--- src/rtl/qif_synapse_driver.sv ---
// Synaptic current driver for the QIF neuron: buffers weighted spike events in a small FIFO
// and integrates them into a signed 8-bit current that decays exponentially toward zero.
module qif_synapse_driver #(
    parameter int DEPTH       = 4,
    parameter int DECAY_SHIFT = 3,
    parameter int TICK_DIV    = 4
) (
    input  logic       clk,
    input  logic       rst_n,
    input  logic       spk_valid,
    input  logic [7:0] spk_weight,
    output logic       spk_ready,
    input  logic       en,
    input  logic       clr_sat,
    output logic [7:0] I_syn,
    output logic       sat_flag,
    output logic       busy
);

    localparam int PW = (DEPTH > 1) ? $clog2(DEPTH) : 1;
    localparam int CW = $clog2(DEPTH + 1);
    localparam int TW = (TICK_DIV > 1) ? $clog2(TICK_DIV) : 1;

    typedef enum logic [0:0] {IDLE = 1'b0, DRIVE = 1'b1} state_t;

    logic signed [7:0] mem_r [DEPTH];
    logic [PW-1:0]     wr_ptr_r, rd_ptr_r;
    logic [CW-1:0]     count_r, count_next_s;
    logic [TW-1:0]     tick_cnt_r;
    logic signed [7:0] isyn_r, isyn_next_s, idec_s, pop_w_s;
    logic [8:0]        sum_s;
    logic              sat_r, sat_set_s, busy_r, ready_r;
    logic              push_s, pop_s, tick_s;
    state_t            state_r, state_next_s;

    // Decay steps at least one LSB toward zero so small residuals still die out.
    function automatic logic signed [7:0] decay_step(input logic signed [7:0] v);
        logic signed [7:0] d;
        d = v >>> DECAY_SHIFT;
        if (d == 8'sd0 && v != 8'sd0) begin
            d = v[7] ? -8'sd1 : 8'sd1;
        end else begin
            d = d;
        end
        return v - d;
    endfunction

    // Returns {clamped, result}; the sum is formed at 10 bits so it cannot wrap.
    function automatic logic [8:0] add_clamp(input logic signed [7:0] a, input logic signed [7:0] b);
        logic signed [9:0] s;
        logic [8:0]        r;
        s = $signed({{2{a[7]}}, a}) + $signed({{2{b[7]}}, b});
        if (s > 10'sd127) begin
            r = {1'b1, 8'h7F};
        end else if (s < -10'sd128) begin
            r = {1'b1, 8'h80};
        end else begin
            r = {1'b0, s[7:0]};
        end
        return r;
    endfunction

    assign push_s    = spk_valid & ready_r;
    assign pop_s     = en & (count_r != {CW{1'b0}});
    assign tick_s    = (tick_cnt_r == TW'(TICK_DIV - 1));
    assign pop_w_s   = mem_r[rd_ptr_r];
    assign spk_ready = ready_r;
    assign I_syn     = isyn_r;
    assign sat_flag  = sat_r;
    assign busy      = busy_r;

    // FIFO occupancy after this edge.
    always_comb begin
        count_next_s = count_r;
        case ({push_s, pop_s})
            2'b10:   count_next_s = count_r + CW'(1);
            2'b01:   count_next_s = count_r - CW'(1);
            default: count_next_s = count_r;
        endcase
    end

    // Current update: decay first, then add the popped weight with clamping.
    always_comb begin
        idec_s      = tick_s ? decay_step(isyn_r) : isyn_r;
        sum_s       = add_clamp(idec_s, pop_w_s);
        isyn_next_s = idec_s;
        sat_set_s   = 1'b0;
        if (pop_s) begin
            isyn_next_s = sum_s[7:0];
            sat_set_s   = sum_s[8];
        end else begin
            isyn_next_s = idec_s;
            sat_set_s   = 1'b0;
        end
    end

    // Next-state logic for the IDLE/DRIVE activity tracker.
    always_comb begin
        state_next_s = state_r;
        case (state_r)
            IDLE: begin
                if (pop_s && pop_w_s != 8'sd0) begin
                    state_next_s = DRIVE;
                end else begin
                    state_next_s = IDLE;
                end
            end
            DRIVE: begin
                if (isyn_next_s == 8'sd0 && count_next_s == {CW{1'b0}}) begin
                    state_next_s = IDLE;
                end else begin
                    state_next_s = DRIVE;
                end
            end
            default: state_next_s = IDLE;
        endcase
    end

    // FIFO storage and pointers.
    always_ff @(posedge clk or negedge rst_n) begin
        if (!rst_n) begin
            for (int i = 0; i < DEPTH; i++) begin
                mem_r[i] <= 8'sd0;
            end
            wr_ptr_r <= {PW{1'b0}};
            rd_ptr_r <= {PW{1'b0}};
            count_r  <= {CW{1'b0}};
            ready_r  <= 1'b1;
        end else begin
            if (push_s) begin
                mem_r[wr_ptr_r] <= spk_weight;
                wr_ptr_r        <= wr_ptr_r + PW'(1);
            end
            if (pop_s) begin
                rd_ptr_r <= rd_ptr_r + PW'(1);
            end
            count_r <= count_next_s;
            ready_r <= (count_next_s < CW'(DEPTH));
        end
    end

    // Free-running decay tick counter, current register, sticky flag and state.
    always_ff @(posedge clk or negedge rst_n) begin
        if (!rst_n) begin
            tick_cnt_r <= {TW{1'b0}};
            isyn_r     <= 8'sd0;
            sat_r      <= 1'b0;
            state_r    <= IDLE;
            busy_r     <= 1'b0;
        end else begin
            tick_cnt_r <= tick_s ? {TW{1'b0}} : tick_cnt_r + TW'(1);
            isyn_r     <= isyn_next_s;
            if (sat_set_s) begin
                sat_r <= 1'b1;
            end else if (clr_sat) begin
                sat_r <= 1'b0;
            end
            state_r <= state_next_s;
            busy_r  <= (state_next_s == DRIVE);
        end
    end

endmodule

--- config.mk ---
export PLATFORM = asap7
export DESIGN_NAME = qif_synapse_driver
export DESIGN_NICKNAME = d
export VERILOG_FILES = /design/src/rtl/qif_synapse_driver.sv
export SDC_FILE = /design/constraint.sdc
export NUM_CORES = 1
export LEC_CHECK = 0
export BUFFER_PORTS_ARGS = -buffer_cell BUFx2_ASAP7_75t_R
export CAP_MARGIN = 20
export CORE_MARGIN = 1
export CORE_UTILIZATION = 45
export CORNER = TC
export DETAILED_ROUTE_END_ITERATION = 8
export REMOVE_ABC_BUFFERS = 1
export SLEW_MARGIN = 0
export SYNTH_ARGS = -nofsm -noshare
export SYNTH_HDL_FRONTEND = slang
export SYNTH_SLANG_ARGS = --single-unit
--- constraint.sdc ---
# times in ps, capacitances in fF
create_clock -name clk -period 780 [get_ports clk]
set_input_delay 78 -clock clk [delete_from_list [all_inputs] [get_ports clk]]
set_output_delay 78 -clock clk [all_outputs]
set_load 0.5 [all_outputs]
==> run_results.csv, run 1 <==
group,metric,value,unit
status,status,"finished, final reports clean",
placed_design,dp_hpwl,829,um
power_and_ir_drop,pwr-share-clk,0.066,
power_and_ir_drop,p_int,0.423,mW
cells_and_area,num-fill-cells,675,
critical_path,worst-r2r-setup-slack,64,ps
clocking,cts.repair.resized,0,
routing,vias_per_cell,6.84,
yosys,synth.distinct_cells,44,
clocking,post-cts-setup-buffers,0,
critical_path,criticalPathCategory,"reg2reg",
die,initial_core_util,0.459,
placed_design,io_buffers,23,
yosys,syn_inst,423,
power_and_ir_drop,switching_share,0.433,
routing,dr.max_layer_used,"M5",
clocking,cts-root-buf,"BUFx4",
routing,drtIter0Drc,40,
critical_path,required,825,ps
grt,grt_pass1_vias,3675,
placed_design,place.gp.congestion,0.581,
timing,finalHoldViolCount,0,
routing,postRouteAntennaNets,0,
critical_path,crit_cells,20,
critical_path,r2r_start,"I_syn[3]$_DFF_PN0_",
critical_path,crit_path_start,"I_syn[3]$_DFF_PN0_",
critical_path,r2r_cells,20,
timing,fin_crit,716,ps
critical_path,rr_endpoint,"state_r$_DFF_PN0_",
timing,max_freq,1400,MHz
flow_run,max-cap-violations,0,
placed_design,dp.cells,566,
clocking,clkTransAtPathRegs,31,ps
yosys,syn_area_per_cell,0.134,um^2
timing,fin_setup_tns,0,ps
cells_and_area,post_route_cells_drive_above_1_share,0.335,
routing,route.detailed.drc,0,
routing,num_vias,3928,
critical_path,cp_common_cell,"FAx1",
yosys,synth_area,56.5,um^2
routing,routed-wl-m3,586,um
cells_and_area,antenna_cells,0,
die,core,123,um^2
timing,finalSetupViolCount,0,
yosys,ys_seq_area_frac,0.349,
critical_path,crit_buf_inv,3,
timing,grt_setup_unrepaired,"false",
cells_and_area,multi_input_area,32.6,um^2
die,die_h,13.2,um
power_and_ir_drop,power_frac_seq,0.222,
die,rows,41,
power_and_ir_drop,power_density,11900,mW/mm^2
clocking,hold_buffers,0,
routing,m4_length,47,um
clocking,clk_path_buf_depth,2,
grt,grt_pass1_wl,1.79,mm
power_and_ir_drop,p_leak,40.5,nW
critical_path,path_cells,"INVx2 -> OA211x2 -> FAx1 -> OR3x1 -> OA21x2 -> FAx1 -> INVx1 -> OR4x1 -> OA21x2 -> AND4x1 -> AO21x1 -> AND2x2 -> FAx1 -> INVx1 -> NAND3x1 -> AND3x1 -> AO32x1 -> AO31x2 -> AO22x2 -> OA31x2",
cells_and_area,seqCellArea,19.7,um^2
yosys,synth_area_leader_cell,"DFFASRHQNx1",
clocking,cts_htree_levels,2,
routing,wl_per_cell,1.94,um
yosys,ys_seq_elements,52,
critical_path,endpoint_kind,"flip-flop",
critical_path,path_max_fanout,8,
power_and_ir_drop,p_comb_frac,0.713,
clocking,clkSinkCount,52,
critical_path,slowest_delay,85,ps
yosys,synth_ff_type,"DFFASRHQNx1",
die,dieArea,174,um^2
critical_path,crit_end,"state_r$_DFF_PN0_",
routing,drt-m2-wl,462,um
timing,maxSlewHeadroom,0.471,
grt,overflow,0,
timing,slew_viol_final,0,
timing,worst_slew_pin_slew,169,ps
grt,grt_usage,0.0788,
yosys,yosys_warnings,1,
cells_and_area,nets,508,
critical_path,critPathTopFamily,"compound AO/OA/AOI/OAI gates",
routing,firstDrtPassIters,3,
clocking,clk_latency,60,ps
timing,final.period_utilization,0.918,
critical_path,critPathLaunchType,"flip-flop",
critical_path,crit_slowest_cell,"DFFASRHQNx1",
critical_path,crit_arrival,760,ps
yosys,ys_async_sr_fraction,1.00,
grt,grt_max_degree,53,
routing,wl,1.11,mm
clocking,numCtsBuffers,5,
yosys,synth.area.top_cells,"DFFASRHQNx1 35%, NAND2x1 8.1%, OA21x2 7.2%",
power_and_ir_drop,power_switching,0.323,mW
die,die-width,13.2,um
cells_and_area,area_growth_syn_to_layout,11.0,%
die,ios,24,
min_path,hold_class,"in2reg",
clocking,cts_tree,"built",
yosys,yosysTopAreaCellShare,0.349,
power_and_ir_drop,ir_drop,4.87,mV
cells_and_area,instances_no_fill,574,
timing,skew,4.08,ps
-- cell usage in the layout, fill, tap and decap left out, drive strengths merged, types with 10 or more instances in the layout --
master / count
XNOR2: 15
OR2: 10
DFFASRHQN: 52
INV: 46
AO21: 42
OR3: 12
OA21: 40
TIEHI: 52
AND2: 13
OA211: 16
BUF: 41
AND3: 14
NOR2: 17
NAND2: 53
-- cells in the mapped netlist (2+ instances only) --
master,number
NAND3x1,2
OAI21x1,7
AOI21x1,3
NOR2x1,17
BUFx6f,3
XOR2x2,6
AO31x2,3
AO21x2,2
AOI22x1,2
XNOR2x2,15
AO21x1,40
AND4x1,8
OA22x2,2
AO211x2,3
OR2x2,10
OR4x1,9
INVx2,5
INVx1,39
AND3x1,14
OA21x2,40
OA211x2,16
BUFx3,6
NAND2x1,52
OR3x1,12
AO32x1,2
AO221x1,5
BUFx2,15
AND2x2,13
AOI211x1,3
FAx1,4
DFFASRHQNx1,52
-- worst min path at each step --
stage | start | end | slack [ps] | depth (start not counted)
after CTS | clr_sat | sat_flag$_DFFE_PN0P_ | 21 | 2
final | clr_sat | sat_flag$_DFFE_PN0P_ | 22 | 2
after detailed placement | sat_flag$_DFFE_PN0P_ | sat_flag$_DFFE_PN0P_ | 57 | 1
after floorplan | rst_n | spk_ready$_DFF_PN1_ | 51 | 0
after global routing | clr_sat | sat_flag$_DFFE_PN0P_ | 18 | 2
after global placement | sat_flag$_DFFE_PN0P_ | sat_flag$_DFFE_PN0P_ | 57 | 1
-- cell families after synthesis --
group           Yosys count  synth area share
fa+ha+maj                 5            0.0168
compound gates          133             0.267
simple gates            142             0.234
flops                    52             0.349
buf+inv                  69            0.0731
xor+xnor                 21            0.0596
other cells               1          0.000774
-- per-stage QoR --
step / hold slack [ps] / instance area [um^2] / power (mW) / utilization / setup slack (ps)
6_report: 21.9 / 62.7 / 0.746 / 0.509 / 64.3
2_1_floorplan: 51.3 / 56.7 / 0.625 / - / 55.6
3_3_place_gp: 56.5 / 61.7 / 0.696 / 0.501 / 86.0
5_1_grt: 18.3 / 62.7 / 0.777 / 0.509 / 41.1
3_5_place_dp: 57.3 / 61.7 / 0.699 / 0.501 / 75.3
4_1_cts: 21.4 / 62.7 / 0.747 / 0.509 / 68.2
-- flip-flops by register name, indices dropped and copies added, names as in the netlist --
name        flops
I_syn           8
count_r         3
mem_r          32
rd_ptr_r        2
sat_flag        1
spk_ready       1
state_r         1
tick_cnt_r      2
wr_ptr_r        2
-- power groups by stage --
stage | registers (mW) | clock network (mW) | logic, mW
2_1_floorplan | 0.185 | 0 | 0.440
3_3_place_gp | 0.168 | 0 | 0.527
3_5_place_dp | 0.168 | 0 | 0.530
4_1_cts | 0.166 | 0.0500 | 0.532
5_1_grt | 0.168 | 0.0521 | 0.557
6_report | 0.165 | 0.0490 | 0.532
-- area by class of cell --
cell class	count	share of cell area
inverter	45	0.0330
sequential	52	0.314
timing repair buffer	34	0.0421
tie	52	0.0363
multi-input combinational	301	0.520
clock inverter	1	0.00186
tap	82	0.0381
clock buffer	7	0.0142
-- per-layer routing --
metal | track usage | vias up
M1 | - | 1527
M2 | 0.181 | 2238
M3 | 0.172 | 148
M4 | 0.0147 | 15
M5 | 0.0134 | 0
M6 | 0 | 0
M7 | 0 | -
-- worst reg2reg max path, stage by stage (launching register included) --
cell         delay, ps
DFFASRHQNx1         85
INVx2               26
OA211x2             47
FAx1                64
OR3x1               34
OA21x2              22
FAx1                30
INVx1               19
OR4x1               35
OA21x2              20
AND4x1              18
AO21x1              26
AND2x2              25
FAx1                28
INVx1               19
NAND3x1             30
AND3x1              33
AO32x1              49
AO31x2              38
AO22x2              25
OA31x2              28
(Power assumes the default switching activity.)
==> inputs of run 2 (changes only) <==
BUFFER_PORTS_ARGS = not set   (was -buffer_cell BUFx2_ASAP7_75t_R)
CTS_BUF_LIST = BUFx8_ASAP7_75t_R   (was not set)
DONT_BUFFER_PORTS = 1   (was not set)
==> run 2 against run 1 <==
  * Clock-buffer cell count stayed put
  * Die area stayed put
  * Sequential share of layout area is 0.71 points higher
  * Non-clock buffer count is 23 lower
  * First-iteration DRC count is 150% higher
  * Core utilization is 1.1 points lower
==> run_results.csv, run 2 (synthesis results as in run 1) <==
group,metric,value,unit
routing,wl,1.11,mm
placed_design,place_ws,59.2,ps
routing,route.detailed.drc,0,
grt,overflow,0,
die,ios,24,
clocking,clk_latency,50,ps
critical_path,cp_common_cell,"FAx1",
critical_path,crit_arrival,759,ps
die,die-width,13.2,um
cells_and_area,largest_reg_flops,32,
critical_path,required,814,ps
routing,routed-wl-m3,587,um
flow_run,max-cap-violations,0,
cells_and_area,finish.utilization,0.498,
cells_and_area,post_route_cells_drive_above_1_share,0.303,
cells_and_area,multi_input_area,32.6,um^2
cells_and_area,antenna_cells,0,
routing,m4_length,84,um
status,status,"finished, final reports clean",
timing,skew,2.58,ps
die,dieArea,174,um^2
grt,grt_max_degree,53,
timing,maxSlewHeadroom,0.515,
grt,use_m2,0.170,
grt,m4_usage,0.0231,
clocking,hold_buffers,0,
timing,worst_slew_pin_slew,155,ps
clocking,cts_htree_levels,2,
die,initial_core_util,0.459,
critical_path,path_cells,"NAND3x1 -> OA211x2 -> FAx1 -> OR3x1 -> OA21x2 -> FAx1 -> INVx1 -> OR4x1 -> OA21x2 -> AND4x1 -> AO21x1 -> AND2x2 -> FAx1 -> INVx1 -> NAND3x1 -> AND3x1 -> AO32x1 -> AO31x2 -> AO22x2 -> OA31x2",
routing,firstDrtPassIters,3,
cells_and_area,area_growth_syn_to_layout,8.54,%
placed_design,io_buffers,0,
timing,timing.final.ws_setup,54.8,ps
clocking,cts-root-buf,"BUFx8",
grt,grt_pass1_vias,3520,
clocking,numCtsBuffers,5,
clocking,cts.repair.resized,0,
timing,grt_setup_unrepaired,"false",
routing,drtIter0Drc,98,
die,core,123,um^2
cells_and_area,num-fill-cells,656,
die,rows,41,
critical_path,critPathTopFamily,"compound AO/OA/AOI/OAI gates",
cells_and_area,final_cell_mix,"52 x DFFASRHQNx1, 52 x TIEHIx1, 52 x NAND2x1, 40 x AO21x1, 40 x OA21x2",
cells_and_area,top_register,"mem_r",
timing,finalSetupViolCount,0,
routing,vias_per_cell,7.06,
timing,max_freq,1380,MHz
grt,busiest_layer,"M2",
clocking,clk_path_buf_depth,2,
critical_path,path_max_fanout,8,
clocking,clkSinkCount,52,
timing,fin_crit,725,ps
timing,fin_setup_tns,0,ps
min_path,hold_class,"in2async",
critical_path,slowest_delay,86,ps
cells_and_area,nets,485,
clocking,post-cts-setup-buffers,0,
critical_path,endpoint_kind,"flip-flop",
routing,wl_per_cell,2.01,um
clocking,clkTransAtPathRegs,19,ps
critical_path,critPathLaunchType,"flip-flop",
timing,final.period_utilization,0.930,
routing,postRouteAntennaNets,0,
grt,grt_usage,0.0781,
placed_design,place.gp.congestion,0.527,
grt,use_m3,0.169,
routing,drt-m2-wl,415,um
cells_and_area,seqCellArea,19.7,um^2
clocking,cts_tree,"built",
routing,num_vias,3892,
timing,slew_viol_final,0,
grt,grt_pass1_wl,1.77,mm
critical_path,crit_slowest_cell,"DFFASRHQNx1",
die,die_h,13.2,um
timing,finalHoldViolCount,0,
placed_design,dp_hpwl,825,um
critical_path,criticalPathCategory,"reg2reg",
timing,hold_slack,2.33,ps
critical_path,crit_buf_inv,2,
[run 2: worst paths after layout]
| check | slack, ps | startpoint | cells past startpoint | to |
|---|---|---|---|---|
| max | 55 | I_syn[1]$_DFF_PN0_ | 20 | state_r$_DFF_PN0_ |
| min reg2reg | 56 | sat_flag$_DFFE_PN0P_ | 1 | sat_flag$_DFFE_PN0P_ |
| min in group clk | 19 | clr_sat | 1 | sat_flag$_DFFE_PN0P_ |
| min | 2 | rst_n | 0 | I_syn[2]$_DFF_PN0_ |
| max reg2reg | 55 | I_syn[1]$_DFF_PN0_ | 20 | state_r$_DFF_PN0_ |
| max in group asynchronous | 748 | rst_n | 0 | spk_ready$_DFF_PN1_ |
[run 2: through the flow]
stage / instance area [um^2] / instances
final: 61.3 / 551
after global routing: 61.3 / 551
after CTS: 61.3 / 551
after detailed placement: 60.0 / 543
after global placement: 60.0 / 543
after floorplan: 56.7 / 450
[run 2: layer usage]
layer,vias up,share of wire
M3,177,0.53
M5,0,0.018
M2,2210,0.37
M7,-,0
M4,24,0.076
M6,0,0
M1,1481,-
[run 2: area by class of cell]
| cell class | count | area share |
|---|---|---|
| Clock buffer | 7 | 0.0200 |
| Multi-Input combinational cell | 301 | 0.532 |
| Timing Repair Buffer | 11 | 0.0157 |
| Clock inverter | 1 | 0.00119 |
| Tie cell | 52 | 0.0371 |
| Inverter | 45 | 0.0338 |
| Sequential cell | 52 | 0.322 |
| Tap cell | 82 | 0.0390 |
Power of run 2 is left out: the tool's default activity adds up to more than one toggle a clock period on the data nets, which glitch-free logic cannot reach.
==> inputs of run 3 (changes only) <==
CORE_MARGIN = not set   (was 1)
PLACE_DENSITY = 0.59   (was not set)
==> run 3 against run 2 <==
  * Worst setup slack better by 0.77 ps
  * First-iteration DRC count rose by 26%
  * Die area stayed put
  * Worst hold slack hardly changed
  * Critical path type unchanged
  * Clock-buffer cell count decreased by 2
  * Core utilization shrank 0.12 points
  * Sequential share of layout area is 0.077 points higher
  * Critical path depth unchanged
  * Register-to-register slack about the same
  * Non-clock buffer count stayed put
  * Maximum frequency grew 0.11%
  * Clock skew grew 1.9 ps
==> run_results.csv, run 3 (synthesis results as in run 1) <==
group,metric,value,unit
timing,fin_setup_tns,0,ps
cells_and_area,area_growth_syn_to_layout,8.29,%
grt,grt_max_degree,53,
timing,hold_slack,2.29,ps
routing,route.detailed.drc,0,
clocking,cts_tree,"built",
critical_path,crit_arrival,758,ps
grt,busiest_layer,"M2",
cells_and_area,final_cell_mix,"52 x DFFASRHQNx1, 52 x TIEHIx1, 52 x NAND2x1, 40 x AO21x1, 40 x OA21x2",
cells_and_area,top_register,"mem_r",
clocking,post-cts-setup-buffers,0,
routing,firstDrtPassIters,3,
clocking,cts_htree_levels,2,
critical_path,required,814,ps
grt,overflow,0,
placed_design,dp_hpwl,814,um
placed_design,dp.cells,543,
cells_and_area,num-fill-cells,676,
critical_path,criticalPathCategory,"reg2reg",
clocking,hold_buffers,0,
routing,wl_per_cell,2.02,um
critical_path,worst-r2r-setup-slack,56,ps
routing,wl,1.11,mm
clocking,clk_latency,52,ps
timing,slew_viol_final,0,
timing,max_freq,1380,MHz
cells_and_area,nets,485,
timing,worst_slew_pin_slew,158,ps
die,initial_core_util,0.459,
critical_path,critPathLaunchType,"flip-flop",
cells_and_area,multi_input_area,32.6,um^2
timing,final.period_utilization,0.929,
clocking,clkSinkCount,52,
critical_path,r2r_start,"I_syn[1]$_DFF_PN0_",
critical_path,path_max_fanout,8,
cells_and_area,largest_reg_flops,32,
routing,vias_per_cell,6.91,
die,die_h,13.2,um
placed_design,place.gp.congestion,0.571,
cells_and_area,design_area,61.2,um^2
timing,fin_crit,724,ps
cells_and_area,antenna_cells,0,
flow_run,max-cap-violations,0,
die,rows,41,
clocking,clkTransAtPathRegs,23,ps
critical_path,endpoint_kind,"flip-flop",
grt,grt_pass1_vias,3605,
grt,use_m3,0.171,
cells_and_area,instances_no_fill,551,
die,core,123,um^2
clocking,numCtsBuffers,5,
routing,drtIter0Drc,123,
placed_design,io_buffers,0,
die,ios,24,
timing,skew,4.51,ps
min_path,hold_class,"in2async",
clocking,cts.repair.resized,0,
grt,m4_usage,0.0228,
cells_and_area,seqCellArea,19.7,um^2
grt,grt_usage,0.0797,
timing,finalHoldViolCount,0,
status,status,"finished, final reports clean",
critical_path,r2r_cells,20,
placed_design,place_area,60.0,um^2
grt,grt_pass1_wl,1.82,mm
timing,finalSetupViolCount,0,
die,dieArea,174,um^2
grt,use_m2,0.180,
die,die-width,13.2,um
timing,grt_setup_unrepaired,"false",
critical_path,rr_endpoint,"state_r$_DFF_PN0_",
cells_and_area,post_route_cells_drive_above_1_share,0.303,
clocking,clk_path_buf_depth,2,
routing,postRouteAntennaNets,0,
routing,num_vias,3809,
clocking,cts-root-buf,"BUFx8",
timing,maxSlewHeadroom,0.507,
-- run 3: how the worst max path moves through the flow --
stage | startpoint | endpoint | slack, ps | cells after the start
2_1_floorplan | I_syn[5]$_DFF_PN0_ | state_r$_DFF_PN0_ | 56 | 20
3_3_place_gp | I_syn[1]$_DFF_PN0_ | state_r$_DFF_PN0_ | 71 | 20
3_5_place_dp | I_syn[1]$_DFF_PN0_ | state_r$_DFF_PN0_ | 59 | 20
4_1_cts | I_syn[1]$_DFF_PN0_ | state_r$_DFF_PN0_ | 55 | 20
5_1_grt | I_syn[1]$_DFF_PN0_ | state_r$_DFF_PN0_ | 23 | 20
6_report | I_syn[1]$_DFF_PN0_ | state_r$_DFF_PN0_ | 56 | 20
-- run 3: metrics by stage --
stage | utilization | setup slack, ps
after floorplan | - | 55.6
after global routing | 0.497 | 23.2
after global placement | 0.487 | 70.9
final | 0.497 | 55.6
after detailed placement | 0.487 | 59.0
after CTS | 0.497 | 54.9
-- run 3: critical path, stage by stage (launching register included) --
cell and delay [ps]:
DFFASRHQNx1 86, NAND3x1 15, OA211x2 48, FAx1 63
OR3x1 34, OA21x2 23, FAx1 43, INVx1 23
OR4x1 36, OA21x2 20, AND4x1 17, AO21x1 26
AND2x2 25, FAx1 28, INVx1 19, NAND3x1 29
AND3x1 32, AO32x1 48, AO31x2 37, AO22x2 25
OA31x2 28
-- run 3: per-layer routing --
layer	routed length (um)	vias up	share of wire
M7	0	-	0
M6	0	0	0
M5	17	0	0.015
M4	75	16	0.068
M3	580	164	0.52
M2	438	2148	0.39
M1	-	1481	-
-- run 3: cell type report --
class / count / share of cell area
clock inverters: 3 / 0.00453
multi-input cells: 301 / 0.533
repair buffers: 11 / 0.0157
flip-flops and latches: 52 / 0.322
inverters: 45 / 0.0338
well taps: 82 / 0.0391
clock buffers: 5 / 0.0143
tie cells: 52 / 0.0372
Power of run 3 is left out for the same reason.
